File: src/rtl/decode_stage_pipe.sv
// Registered MIPS decode stage with valid/ready handshakes on both sides.
// Inserts one-cycle load-use bubbles, honours flush, flags illegal encodings.
module decode_stage_pipe #(
  parameter int DATA_W     = 32,
  parameter int REG_ADDR_W = 5,
  parameter int ALU_CTRL_W = 4,
  parameter int HAZARD_EN  = 1
) (
  input  logic                  clk,
  input  logic                  rst_n,
  input  logic                  in_valid,
  output logic                  in_ready,
  input  logic [DATA_W-1:0]     instr,
  input  logic [DATA_W-1:0]     pc,
  input  logic                  flush,
  output logic                  out_valid,
  input  logic                  out_ready,
  output logic [DATA_W-1:0]     out_pc,
  output logic [REG_ADDR_W-1:0] rs,
  output logic [REG_ADDR_W-1:0] rt,
  output logic [REG_ADDR_W-1:0] wr_reg,
  output logic [4:0]            shamt,
  output logic [DATA_W-1:0]     imm_ext,
  output logic [DATA_W-1:0]     jump_target,
  output logic [ALU_CTRL_W-1:0] alu_ctr,
  output logic                  alu_src,
  output logic                  reg_write,
  output logic                  mem_read,
  output logic                  mem_write,
  output logic                  branch,
  output logic                  branch_ne,
  output logic                  jump,
  output logic                  link,
  output logic                  illegal
);

  localparam logic [ALU_CTRL_W-1:0] ALU_ADD = ALU_CTRL_W'(4'b0000);
  localparam logic [ALU_CTRL_W-1:0] ALU_SUB = ALU_CTRL_W'(4'b0001);
  localparam logic [ALU_CTRL_W-1:0] ALU_SLL = ALU_CTRL_W'(4'b0100);
  localparam logic [ALU_CTRL_W-1:0] ALU_SLT = ALU_CTRL_W'(4'b0111);
  localparam logic [ALU_CTRL_W-1:0] ALU_AND = ALU_CTRL_W'(4'b1001);
  localparam logic [ALU_CTRL_W-1:0] ALU_OR  = ALU_CTRL_W'(4'b1010);
  localparam logic [ALU_CTRL_W-1:0] ALU_NOR = ALU_CTRL_W'(4'b1100);

  logic [5:0]            op;
  logic [5:0]            fn;
  logic [REG_ADDR_W-1:0] in_rs;
  logic [REG_ADDR_W-1:0] in_rt;

  assign op    = instr[31:26];
  assign fn    = instr[5:0];
  assign in_rs = REG_ADDR_W'(instr[25:21]);
  assign in_rt = REG_ADDR_W'(instr[20:16]);

  logic [ALU_CTRL_W-1:0] d_alu;
  logic [REG_ADDR_W-1:0] d_wr;
  logic d_src, d_rw, d_mr, d_mw, d_br, d_bne;
  logic d_j, d_link, d_ill, d_zext;

  always_comb begin
    d_alu  = ALU_ADD;
    d_wr   = in_rt;
    d_src  = 1'b0;
    d_rw   = 1'b0;
    d_mr   = 1'b0;
    d_mw   = 1'b0;
    d_br   = 1'b0;
    d_bne  = 1'b0;
    d_j    = 1'b0;
    d_link = 1'b0;
    d_ill  = 1'b0;
    d_zext = 1'b0;
    unique case (op)
      6'b000000: begin
        d_wr = REG_ADDR_W'(instr[15:11]);
        d_rw = 1'b1;
        unique case (fn)
          6'b100000, 6'b100001: d_alu = ALU_ADD;
          6'b100010, 6'b100011: d_alu = ALU_SUB;
          6'b100100: d_alu = ALU_AND;
          6'b100101: d_alu = ALU_OR;
          6'b100111: d_alu = ALU_NOR;
          6'b101010: d_alu = ALU_SLT;
          6'b000000: d_alu = ALU_SLL;
          default: begin
            d_ill = 1'b1;
            d_rw  = 1'b0;
          end
        endcase
      end
      6'b001000, 6'b001001: begin
        d_src = 1'b1;
        d_rw  = 1'b1;
      end
      6'b001010: begin
        d_alu = ALU_SLT;
        d_src = 1'b1;
        d_rw  = 1'b1;
      end
      6'b001100: begin
        d_alu  = ALU_AND;
        d_src  = 1'b1;
        d_rw   = 1'b1;
        d_zext = 1'b1;
      end
      6'b001101: begin
        d_alu  = ALU_OR;
        d_src  = 1'b1;
        d_rw   = 1'b1;
        d_zext = 1'b1;
      end
      6'b100011: begin
        d_src = 1'b1;
        d_rw  = 1'b1;
        d_mr  = 1'b1;
      end
      6'b101011: begin
        d_src = 1'b1;
        d_mw  = 1'b1;
      end
      6'b000100: begin
        d_alu = ALU_SUB;
        d_br  = 1'b1;
      end
      6'b000101: begin
        d_alu = ALU_SUB;
        d_br  = 1'b1;
        d_bne = 1'b1;
      end
      6'b000010: d_j = 1'b1;
      6'b000011: begin
        d_j    = 1'b1;
        d_link = 1'b1;
        d_rw   = 1'b1;
        d_wr   = REG_ADDR_W'(31);
      end
      default: d_ill = 1'b1;
    endcase
  end

  // Only formats that actually source rt may stall on a match against it.
  logic reads_rt;
  logic hazard;
  logic slot_free;
  logic take;

  assign reads_rt = (op == 6'b000000) | (op == 6'b000100) |
                    (op == 6'b000101) | (op == 6'b101011);

  assign hazard = (HAZARD_EN != 0) & out_valid & mem_read &
                  (wr_reg != '0) & in_valid &
                  ((wr_reg == in_rs) | ((wr_reg == in_rt) & reads_rt));

  assign slot_free = ~out_valid | out_ready;
  assign in_ready  = slot_free & ~hazard & ~flush;
  assign take      = in_valid & in_ready;

  always_ff @(posedge clk) begin
    if (!rst_n) begin
      out_valid   <= 1'b0;
      out_pc      <= '0;
      rs          <= '0;
      rt          <= '0;
      wr_reg      <= '0;
      shamt       <= '0;
      imm_ext     <= '0;
      jump_target <= '0;
      alu_ctr     <= '0;
      alu_src     <= 1'b0;
      reg_write   <= 1'b0;
      mem_read    <= 1'b0;
      mem_write   <= 1'b0;
      branch      <= 1'b0;
      branch_ne   <= 1'b0;
      jump        <= 1'b0;
      link        <= 1'b0;
      illegal     <= 1'b0;
    end else if (flush) begin
      out_valid <= 1'b0;
    end else if (slot_free) begin
      out_valid <= take;
      if (take) begin
        out_pc      <= pc;
        rs          <= in_rs;
        rt          <= in_rt;
        wr_reg      <= d_wr;
        shamt       <= instr[10:6];
        imm_ext     <= d_zext ? DATA_W'({16'h0, instr[15:0]})
                              : DATA_W'({{16{instr[15]}}, instr[15:0]});
        jump_target <= DATA_W'({pc[31:28], instr[25:0], 2'b00});
        alu_ctr     <= d_alu;
        alu_src     <= d_src;
        reg_write   <= d_rw;
        mem_read    <= d_mr;
        mem_write   <= d_mw;
        branch      <= d_br;
        branch_ne   <= d_bne;
        jump        <= d_j;
        link        <= d_link;
        illegal     <= d_ill;
      end
    end
  end

endmodule
File: config.mk
export PLATFORM = asap7
export DESIGN_NAME = decode_stage_pipe
export DESIGN_NICKNAME = d
export VERILOG_FILES = /design/src/rtl/decode_stage_pipe.sv
export SDC_FILE = /design/constraint.sdc
export NUM_CORES = 1
export LEC_CHECK = 0
export BUFFER_PORTS_ARGS = -buffer_cell BUFx2_ASAP7_75t_R
export CORE_MARGIN = 1
export CORE_UTILIZATION = 55
export CORNER = BC
export CTS_CLUSTER_SIZE = 20
export DETAILED_ROUTE_END_ITERATION = 10
export HOLD_SLACK_MARGIN = 2.0
export PLACE_DENSITY = 0.95
export SYNTH_ARGS = -nofsm -noshare
export SYNTH_HDL_FRONTEND = slang
export SYNTH_SLANG_ARGS = --single-unit
File: constraint.sdc
# times in ps, capacitances in fF
create_clock -name clk -period 460 [get_ports clk]
set_clock_uncertainty 10 [all_clocks]
set_input_delay 92 -clock clk [delete_from_list [all_inputs] [get_ports clk]]
set_output_delay 92 -clock clk [all_outputs]
set_load 0.5 [all_outputs]
* Word-level counts from Yosys, hierarchy flattened
Index checks and enable logic that the tools add are counted.
Storage, ports and cells: bits in registers 128, latch bits 0, RAM bits 0, ROM bits 0, bits of input ports 69, logic and storage cells 85, memories kept 0
Operators by class: add/subtract/negate cells 0, multipliers 0, divide/modulo/power cells 0, $lt $le $gt $ge 0, eq/ne operators 21, shifts and indexed selects 0, mux-type cells 16, bitwise gates (word level) 17, reduce and logical (&&, ||, !) cells 13
Operator list (count):
- == test 6 bit (second input constant) | 10
- two-way mux 32 bit | 1
- == test 6 x 4 -> 1 bit (second input constant) | 5
- one-hot mux 4 bit (6 select lines) | 1
- one-hot mux 4 bit (5 select lines) | 1
- OR reduction 7 bit | 2
- == test 6 x 2 -> 1 bit (second input constant) | 2
- == test 6 x 3 -> 1 bit (second input constant) | 2
- zero test 6 bit | 2
- OR reduction 11 bit | 1
- == test 5 bit | 2
- two-way mux 1 bit | 10
- one-hot mux 5 bit (2 select lines) | 1
- OR reduction 2 bit | 5
- OR reduction 9 bit | 1
- AND 1 bit | 8
- bitwise OR 1 bit | 5
- nonzero test 5 bit | 1
- inverter 1 bit | 4
- one-hot mux 1 bit (2 select lines) | 2
- AND reduction 3 bit | 1

* Longest topological paths before layout
Gate-level depths: netlist of the first run.
depth in word-level cells 12, depth in mapped cells 10

* Least setup slack after synthesis of the first run
Ideal clock, no wire load.
path type input to output, start point in out_ready, end point out in_ready, arrival time 198.2 ps, data required time 358.0 ps, path slack 159.8 ps, stages on the path 5, path buffers 2, cells stage by stage NOR2x1 -> NOR2x1 -> BUFx2 -> BUFx2 -> OA211x2
Between the ends: longest elaborated chain between the ends 3
Ends and longest elaborated chain:
- start: declaration | line 17 | input logic out_ready,
- bitwise OR 1 bit | line 154 | assign slot_free = ~out_valid | out_ready;
- AND 1 bit (2 in a row) | line 155 | assign in_ready = slot_free & ~hazard & ~flush;
- end: declaration | line 12 | output logic in_ready,
No other way between the ends.

* Final worst setup path of the first run
Same ends and word-level chain as after synthesis.

==> results of run 1 <==
[where the power goes]
group / leakage [nW] / internal [W] / total (W) / switching, W
Clock: 1.41 / 0.0000885 / 0.000177 / 0.0000883
Combinational: 38.2 / 0.0000575 / 0.000114 / 0.0000569
Sequential: 12.8 / 0.000270 / 0.000274 / 0.00000452
Total: 52.3 / 0.000416 / 0.000565 / 0.000150
[how the worst min path moves through the flow]
stage                    from        end  depth (start not counted)
floorplan           reg_write  reg_write                          4
global placement    reg_write  reg_write                          4
detailed placement  out_pc[4]  out_pc[4]                          3
CTS                 out_pc[4]  out_pc[4]                          3
global route        out_pc[7]  out_pc[7]                          3
finish              out_pc[2]  out_pc[2]                          3
[metal layers]
layer / share of wire / routed length (um) / vias to the layer above
M6: 0 / 0 / 0
M1: - / - / 2133
M3: 0.46 / 694 / 400
M5: 0.056 / 84 / 0
M7: 0 / 0 / -
M4: 0.15 / 231 / 101
M2: 0.33 / 494 / 2685
[cell families after synthesis]
| family | count (synthesis) | share of synthesized area |
|---|---|---|
| AND/OR/NAND/NOR | 212 | 0.299 |
| XOR/XNOR | 8 | 0.0200 |
| AO/OA/AOI/OAI | 103 | 0.154 |
| flip-flops | 78 | 0.338 |
| buffers and inverters | 193 | 0.188 |
| other | 1 | 0.000651 |
[tightest hold or removal path, stage by stage (launching register included)]
cell and delay (ps):
DFFHQNx1 36, INVx1 7, AND2x2 14, AO21x1 13
[final cells by class]
cell class | instances | area, um^2
Fill cell | 611 | 41.4
Multi-Input combinational cell | 323 | 31.9
Sequential cell | 78 | 22.7
Timing Repair Buffer | 201 | 14.8
Inverter | 91 | 3.98
Tap cell | 80 | 2.33
Clock buffer | 13 | 1.62
Clock inverter | 2 | 0.146
Tie cell | 2 | 0.0875
[cells in the final DEF (no fill, tap or decap), types with 6 or more instances in the layout]
cell type  synthesis  routed
AND3x1            11      11
OR3x1             14      14
BUFx2             92     197
AO221x1            6       6
BUFx4              0       9
DFFHQNx1          78      78
OA211x2            6       6
NOR2x1             8       7
AND2x2            83      83
INVx1             91      91
AND4x1            75      75
AO21x2            30      30
AO21x1            52      52
NAND2x1            6       6
[per-stage QoR]
stage | total power [W] | utilization | instances | cell area (um^2) | hold WS, ps
after floorplan | 0.000372 | - | 596 | 67.3 | 44.8
final | 0.000565 | 0.652 | 790 | 77.6 | 47.2
after global routing | 0.000582 | 0.652 | 790 | 77.6 | 49.1
after detailed placement | 0.000398 | 0.638 | 775 | 75.8 | 46.9
after global placement | 0.000396 | 0.638 | 775 | 75.8 | 46.6
after CTS | 0.000568 | 0.652 | 790 | 77.6 | 47.3
==> flow_summary_export.csv, run 1 <==
group,metric,value,unit
sta,min_period,326,ps
sta,tightest_slew,207,ps
worst_setup_path,cp_top_family,"simple AND/OR/NAND/NOR gates",
pwr,peakVddDrop,3.96,mV
sta,fin_ws,134,ps
floorplanning,rows,40,
clock_tree,post_cts_hold_buffer_count,0,
worst_setup_path,path_buf_inv,2,
worst_setup_path,crit_path_max_incr_delay,50,ps
clock_tree,clock-sinks,78,
clock_tree,cts_tree,"done",
clock_tree,clk_pin_slew,17,ps
global_route,m4_usage,0.0481,
finish,largest_reg_flops,32,
sta,relSlewSlack,0.354,
logic_synthesis,syn_inst,595,
logic_synthesis,synth_cell_types,32,
global_route,globalRoute.totalOverflow,0,
worst_setup_path,regToRegStartpoint,"wr_reg[2]",
clock_tree,root_buffer,"BUFx4",
global_route,grt_pass1_wl,2340,um
sta,finalHoldViolCount,0,
route,ant_nets,0,
outcome,outcome,"completed",
place,hpwl,1140,um
floorplanning,initial_core_util,0.565,
sta,setup_viol,0,
logic_synthesis,yosys_warnings,1,
place,dp_worst_setup_slack,118,ps
floorplanning,core,119,um^2
clock_tree,h-tree-depth,3,
route,drt_first_iter_violations,117,
logic_synthesis,synth_area_per_cell,0.113,um^2
clock_tree,cts_resized,0,
hold_path,hold_path.class,"reg -> reg",
finish,diodes,0,
worst_setup_path,crit_top_cell,"BUFx2",
worst_setup_path,endpoint_kind,"output port",
worst_setup_path,cp.arrival,224,ps
clock_tree,cts_setup_buffers,0,
logic_synthesis,synth_top_area_cell,"DFFHQNx1",
route,post_drt_wl_per_cell,1.90,um
place,portBuffers,197,
global_route,grt_pass1_vias,5151,
finish,nets,775,
logic_synthesis,ys_top_cells_by_area,"DFFHQNx1, AND4x1, AND2x2, BUFx2, AO21x1",
logic_synthesis,synth_most_common_cell,"BUFx2",
job,cap_violations,0,
worst_setup_path,ff2ff_path_depth,7,
route,drc,0,
global_route,busiest_layer,"M2",
logic_synthesis,ys_ff_latch,78,
sta,fin_setup_tns,0,ps
worst_setup_path,crit_slowest_cell,"OA211x2",
sta,fmax,3070,MHz
sta,rsz0062_at_grt,"no",
floorplanning,die_w,13.1,um
worst_setup_path,timing.reg2reg.setup_slack,161,ps
worst_setup_path,crit_fanout,39,
worst_setup_path,timing.rr.end,"out_pc[16]",
floorplanning,dieArea,170,um^2
sta,finalCritPeriodShare,0.709,
global_route,grt_max_degree,112,
finish,layout-drive-gt1-share,0.487,
clock_tree,cts_buffer_depth,2,
worst_setup_path,start_kind,"input pin",
logic_synthesis,ys_top_cells_by_count,"BUFx2, INVx1, AND2x2",
worst_setup_path,crit_required,358,ps
logic_synthesis,synth.yosys.seq_area_share,0.338,
logic_synthesis,async_flop_share,0,
worst_setup_path,endpoint,"in_ready",
route,viasPerCell,6.73,
sta,finalMaxSlewViolations,0,
place,globalplace.congestion,0.548,
clock_tree,cts_made_buffers,9,
global_route,grtUsagem2,0.225,
logic_synthesis,syn_area,67.2,um^2
worst_setup_path,critical_path.cell_chain,"BUFx2 > NOR2x1 > NOR2x2 > OA211x2 > BUFx2",
logic_synthesis,yosysTopAreaCellShare,0.338,
floorplanning,die_y,13.1,um
logic_synthesis,ys.flop_type,"DFFHQNx1",
finish,area_delta_synth_final,15.5,%
pwr,powerDensity,7280,nW/um^2
clock_tree,clk_latency,47,ps
route,drt-pass1-iter-count,4,
floorplanning,ios,200,
pwr,p_leak,52.3,nW
route,vias,5319,
global_route,grt_usage,0.106,
worst_setup_path,critical_path_class,"in -> out",
global_route,grtUsagem3,0.210,
worst_setup_path,crit_cells,5,
route,routed_wl,1500,um
worst_setup_path,crit_start,"out_ready",
(Power assumes the default switching activity.)
==> inputs of run 2 (changes only) <==
--- a/config.mk
+++ b/config.mk
@@ -7,12 +7,12 @@
 export LEC_CHECK = 0
 export BUFFER_PORTS_ARGS = -buffer_cell BUFx2_ASAP7_75t_R
 export CORE_MARGIN = 1
-export CORE_UTILIZATION = 55
+export CORE_UTILIZATION = 51
 export CORNER = BC
 export CTS_CLUSTER_SIZE = 20
 export DETAILED_ROUTE_END_ITERATION = 10
 export HOLD_SLACK_MARGIN = 2.0
-export PLACE_DENSITY = 0.95
+export PLACE_DENSITY = 0.92
 export SYNTH_ARGS = -nofsm -noshare
 export SYNTH_HDL_FRONTEND = slang
 export SYNTH_SLANG_ARGS = --single-unit
==> constraint.sdc (replaced) <==
# times in ps, capacitances in fF
create_clock -name clk -period 340 [get_ports clk]
set_clock_uncertainty 10 [all_clocks]
set_input_delay 68 -clock clk [delete_from_list [all_inputs] [get_ports clk]]
set_output_delay 68 -clock clk [all_outputs]
set_load 0.5 [all_outputs]
==> flow_summary_export.csv, run 2 (same netlist as run 1, synthesis figures left out) <==
group,metric,value,unit
finish,layout-drive-gt1-share,0.491,
floorplanning,core,130,um^2
route,drt-pass1-iter-count,4,
finish,final_cell_area,78.6,um^2
finish,largest_reg_flops,32,
worst_setup_path,endpoint_kind,"output port",
clock_tree,clk_pin_slew,20,ps
route,routed_wl,1500,um
worst_setup_path,critical_path.cell_chain,"AND5x1 > OR4x1 > OR3x1 > OA211x2 > BUFx2",
floorplanning,die_w,13.5,um
place,portBuffers,197,
route,ant_nets,0,
route,drt_first_iter_violations,132,
sta,fin_setup_tns,0,ps
floorplanning,rows,42,
place,dp_worst_setup_slack,49.2,ps
clock_tree,cts_buffer_depth,2,
sta,min_period,299,ps
sta,setup_viol,0,
sta,fmax,3340,MHz
hold_path,hold_path.class,"in -> reg",
place,globalplace.congestion,0.570,
floorplanning,dieArea,182,um^2
sta,tightest_slew,105,ps
worst_setup_path,timing.reg2reg.setup_slack,61,ps
finish,nets,779,
clock_tree,post_cts_hold_buffer_count,0,
clock_tree,cts_made_buffers,9,
sta,finalMaxSlewViolations,0,
pwr,peakVddDrop,3.71,mV
clock_tree,cts_setup_buffers,0,
floorplanning,ios,200,
clock_tree,cts_resized,0,
clock_tree,h-tree-depth,3,
clock_tree,root_buffer,"BUFx4",
finish,fin_cells,799,
sta,finalHoldViolCount,0,
sta,fin_ws,40.6,ps
pwr,powerDensity,10300,nW/um^2
worst_setup_path,crit_fanout,4,
worst_setup_path,cp.arrival,221,ps
worst_setup_path,ff2ff_path_depth,7,
pwr,p_leak,53.3,nW
floorplanning,initial_core_util,0.518,
worst_setup_path,endpoint,"in_ready",
place,place_inst,783,
clock_tree,clock-sinks,78,
worst_setup_path,crit_path_max_incr_delay,53,ps
clock_tree,clk_latency,48,ps
route,viasPerCell,6.87,
finish,area_delta_synth_final,17.0,%
route,vias,5489,
global_route,globalRoute.totalOverflow,0,
sta,rsz0062_at_grt,"no",
finish,final_util,0.606,
sta,finalCritPeriodShare,0.881,
global_route,grt_pass1_vias,5115,
worst_setup_path,start_kind,"flop",
worst_setup_path,timing.rr.end,"out_pc[13]",
global_route,grt_usage,0.0986,
route,drc,0,
worst_setup_path,crit_required,262,ps
place,hpwl,1140,um
worst_setup_path,critical_path_class,"reg -> out",
floorplanning,die_y,13.5,um
finish,layout_common_cells,"BUFx2, INVx1, AND2x2",
sta,relSlewSlack,0.673,
finish,diodes,0,
worst_setup_path,crit_start,"wr_reg[2]",
global_route,grt_max_degree,79,
worst_setup_path,crit_slowest_cell,"DFFHQNx1",
outcome,outcome,"completed",
place,place_area,76.5,um^2
worst_setup_path,regToRegStartpoint,"wr_reg[2]",
clock_tree,cts_tree,"done",
global_route,grt_pass1_wl,2330,um
finish,layout_commonest_cell,"BUFx2",
route,post_drt_wl_per_cell,1.87,um
job,cap_violations,0,
[run 2: cell types whose count changed in the layout (fill, tap and decap cells not counted)]
cell | before | now
BUFx4f | 2 | 0
BUFx2 | 197 | 198
BUFx3 | 2 | 3
BUFx24 | 0 | 1
BUFx6f | 2 | 5
INVx5 | 0 | 1
[run 2: worst min path at each step]
stage | startpoint | slack, ps | depth (start not counted) | end
2_1_floorplan | reg_write | 45 | 4 | reg_write
3_3_place_gp | out_pc[4] | 47 | 3 | out_pc[4]
3_5_place_dp | out_pc[1] | 47 | 3 | out_pc[1]
4_1_cts | pc[26] | 28 | 3 | out_pc[26]
5_1_grt | pc[7] | 26 | 3 | out_pc[7]
6_report | pc[7] | 29 | 3 | out_pc[7]
[run 2: metal layers]
layer	track usage	wire length [um]	vias to the layer above	part of all wire
M7	0	0	-	0
M6	0	0	0	0
M5	0.0489	99	0	0.066
M4	0.0450	238	115	0.16
M3	0.184	668	483	0.45
M2	0.209	491	2751	0.33
M1	-	-	2140	-
[run 2: per-stage QoR]
stage | hold slack [ps] | power (W)
final | 29.1 | 0.000808
after global routing | 25.8 | 0.000828
after CTS | 28.0 | 0.000809
after detailed placement | 46.7 | 0.000540
after global placement | 46.8 | 0.000538
after floorplan | 44.8 | 0.000503
[run 2: area by class of cell]
cell class                 count  area, um^2
sequential                    78        22.7
fill                         646        51.2
clock inverter                 3       0.248
tie                            2      0.0875
timing repair buffer         205        15.4
tap                           84        2.45
multi-input combinational    323        31.9
inverter                      91        3.98
clock buffer                  13        1.90
[run 2: critical path: cells and delay by family, from the launching register on]
| family | cells | cell delay [ps] |
|---|---|---|
| compound gates | 1 | 29 |
| flops | 1 | 53 |
| simple gates | 3 | 77 |
| buf+inv | 1 | 14 |
[run 2: power breakdown]
part	total (W)	internal, W	switching, W
Combinational	0.000157	0.0000791	0.0000777
Sequential	0.000370	0.000364	0.00000604
Clock	0.000280	0.000151	0.000130
==> inputs of run 3 (changes only) <==
--- a/config.mk
+++ b/config.mk
@@ -6,13 +6,14 @@
 export NUM_CORES = 1
 export LEC_CHECK = 0
 export BUFFER_PORTS_ARGS = -buffer_cell BUFx2_ASAP7_75t_R
+export CAP_MARGIN = 0
 export CORE_MARGIN = 1
-export CORE_UTILIZATION = 51
+export CORE_UTILIZATION = 50
 export CORNER = BC
 export CTS_CLUSTER_SIZE = 20
 export DETAILED_ROUTE_END_ITERATION = 10
 export HOLD_SLACK_MARGIN = 2.0
-export PLACE_DENSITY = 0.92
+export PLACE_DENSITY = 0.91
 export SYNTH_ARGS = -nofsm -noshare
 export SYNTH_HDL_FRONTEND = slang
 export SYNTH_SLANG_ARGS = --single-unit
==> flow_summary_export.csv, run 3 (same netlist as run 1, synthesis figures left out) <==
group,metric,value,unit
outcome,outcome,"completed",
pwr,p_clk_frac,0.339,
floorplanning,dieArea,185,um^2
sta,relSlewSlack,0.618,
pwr,power_frac_comb,0.197,
floorplanning,initial_core_util,0.513,
sta,finalMaxSlewViolations,0,
pwr,powerDensity,10200,nW/um^2
pwr,sequentialPowerShare,0.464,
sta,fmax,3370,MHz
clock_tree,cts_resized,0,
sta,fin_setup_tns,0,ps
clock_tree,h-tree-depth,3,
route,vias,5467,
pwr,switching_share,0.255,
sta,setup_viol,0,
hold_path,hold_depth,3,
clock_tree,post_cts_hold_buffer_count,0,
hold_path,hold_start,"instr[6]",
worst_setup_path,path_buf_inv,1,
finish,nets,781,
place,portBuffers,197,
route,ant_nets,0,
pwr,p_leak,53.3,nW
worst_setup_path,crit_path_max_incr_delay,52,ps
worst_setup_path,crit_slowest_cell,"DFFHQNx1",
worst_setup_path,critical_path_class,"reg -> out",
route,routed_wl,1540,um
global_route,grt_usage,0.0996,
sta,holdWs,29.7,ps
global_route,grt_pass1_wl,2370,um
route,drc,0,
worst_setup_path,cp.arrival,219,ps
floorplanning,ios,200,
place,dp_worst_setup_slack,52.9,ps
route,viasPerCell,6.83,
pwr,peakVddDrop,3.75,mV
clock_tree,cts_setup_buffers,0,
sta,finalHoldViolCount,0,
worst_setup_path,timing.reg2reg.setup_slack,78,ps
place,globalplace.congestion,0.568,
worst_setup_path,regToRegStartpoint,"wr_reg[2]",
route,post_drt_wl_per_cell,1.92,um
floorplanning,rows,42,
place,place_area,76.6,um^2
sta,finalCritPeriodShare,0.873,
worst_setup_path,timing.rr.end,"alu_src",
clock_tree,clock-sinks,78,
sta,tightest_slew,122,ps
floorplanning,die_w,13.6,um
worst_setup_path,crit_required,262,ps
finish,largest_reg_flops,32,
clock_tree,root_buffer,"BUFx4",
global_route,grt_pass1_vias,5106,
hold_path,hold_path.class,"in -> reg",
finish,layout-drive-gt1-share,0.492,
sta,rsz0062_at_grt,"no",
clock_tree,clk_latency,47,ps
finish,area_delta_synth_final,17.0,%
clock_tree,cts_tree,"done",
place,hpwl,1180,um
sta,min_period,297,ps
clock_tree,cts_made_buffers,9,
clock_tree,clk_pin_slew,18,ps
route,drt-pass1-iter-count,4,
worst_setup_path,endpoint_kind,"output port",
finish,diodes,0,
worst_setup_path,ff2ff_path_depth,7,
finish,final_cell_area,78.7,um^2
floorplanning,core,131,um^2
route,drt_first_iter_violations,130,
clock_tree,cts_buffer_depth,2,
worst_setup_path,cp_top_family,"simple AND/OR/NAND/NOR gates",
worst_setup_path,start_kind,"flop",
worst_setup_path,critical_path.cell_chain,"AND5x1 > OR4x1 > OR3x1 > OA211x2 > BUFx2",
global_route,grt_max_degree,51,
sta,fin_ws,43.2,ps
hold_path,holdPathEnd,"shamt[0]",
finish,layout_commonest_cell,"BUFx2",
finish,n_fill_cell,647,
pwr,power.internal,0.000595,W
job,cap_violations,0,
floorplanning,die_y,13.6,um
finish,layout_common_cells,"BUFx2, INVx1, AND2x2",
pwr,p_switching,0.000204,W
pwr,p_total,0.000800,W
worst_setup_path,crit_fanout,4,
global_route,globalRoute.totalOverflow,0,
run 3: cell count changes in the layout (fill, tap and decap cells not counted), sizes merged:
cell,change
BUF,+4
INV,-2
run 3: through the flow:
step	std cells	utilization
3_5_place_dp	785	0.585
3_3_place_gp	785	0.585
5_1_grt	801	0.600
4_1_cts	801	0.600
6_report	801	0.600
2_1_floorplan	596	-
run 3: power groups by stage:
| stage | combinational (W) | sequential, W | clock, W |
|---|---|---|---|
| after floorplan | 0.000120 | 0.000383 | 0 |
| after global placement | 0.000155 | 0.000383 | 0 |
| after detailed placement | 0.000158 | 0.000384 | 0 |
| after CTS | 0.000158 | 0.000371 | 0.000274 |
| after global routing | 0.000165 | 0.000371 | 0.000283 |
| final | 0.000158 | 0.000371 | 0.000271 |
run 3: metal layers:
| metal | GRT usage | vias up | wire (um) |
|---|---|---|---|
| M1 | - | 2144 | - |
| M2 | 0.208 | 2785 | 524 |
| M3 | 0.191 | 424 | 700 |
| M4 | 0.0457 | 114 | 216 |
| M5 | 0.0455 | 0 | 94 |
| M6 | 0 | 0 | 0 |
| M7 | 0 | - | 0 |
run 3: how the worst max path moves through the flow:
stage,start,endpoint,cells after the start
after floorplan,instr[25],alu_ctr[3],9
after global placement,instr[26],imm_ext[30],8
after detailed placement,instr[26],imm_ext[30],8
after CTS,wr_reg[2],in_ready,5
after global routing,wr_reg[2],in_ready,5
final,wr_reg[2],in_ready,5
run 3: cell type report:
cell class | count | area [um^2] | share of cell area
Sequential cell | 78 | 22.7 | 0.289
Inverter | 91 | 3.98 | 0.0506
Tie cell | 2 | 0.0875 | 0.00111
Timing Repair Buffer | 207 | 15.5 | 0.197
Multi-Input combinational cell | 323 | 31.9 | 0.405
Tap cell | 84 | 2.45 | 0.0311
Clock inverter | 1 | 0.0729 | 0.000927
Clock buffer | 15 | 2.00 | 0.0254
run 3: worst reg2reg max path: stages, from the launching register on:
cell	delay, ps
DFFHQNx1	52
AND5x1	26
OR4x1	29
OR3x1	22
OA211x2	32
BUFx3	33
AND4x1	39
AO21x2	18
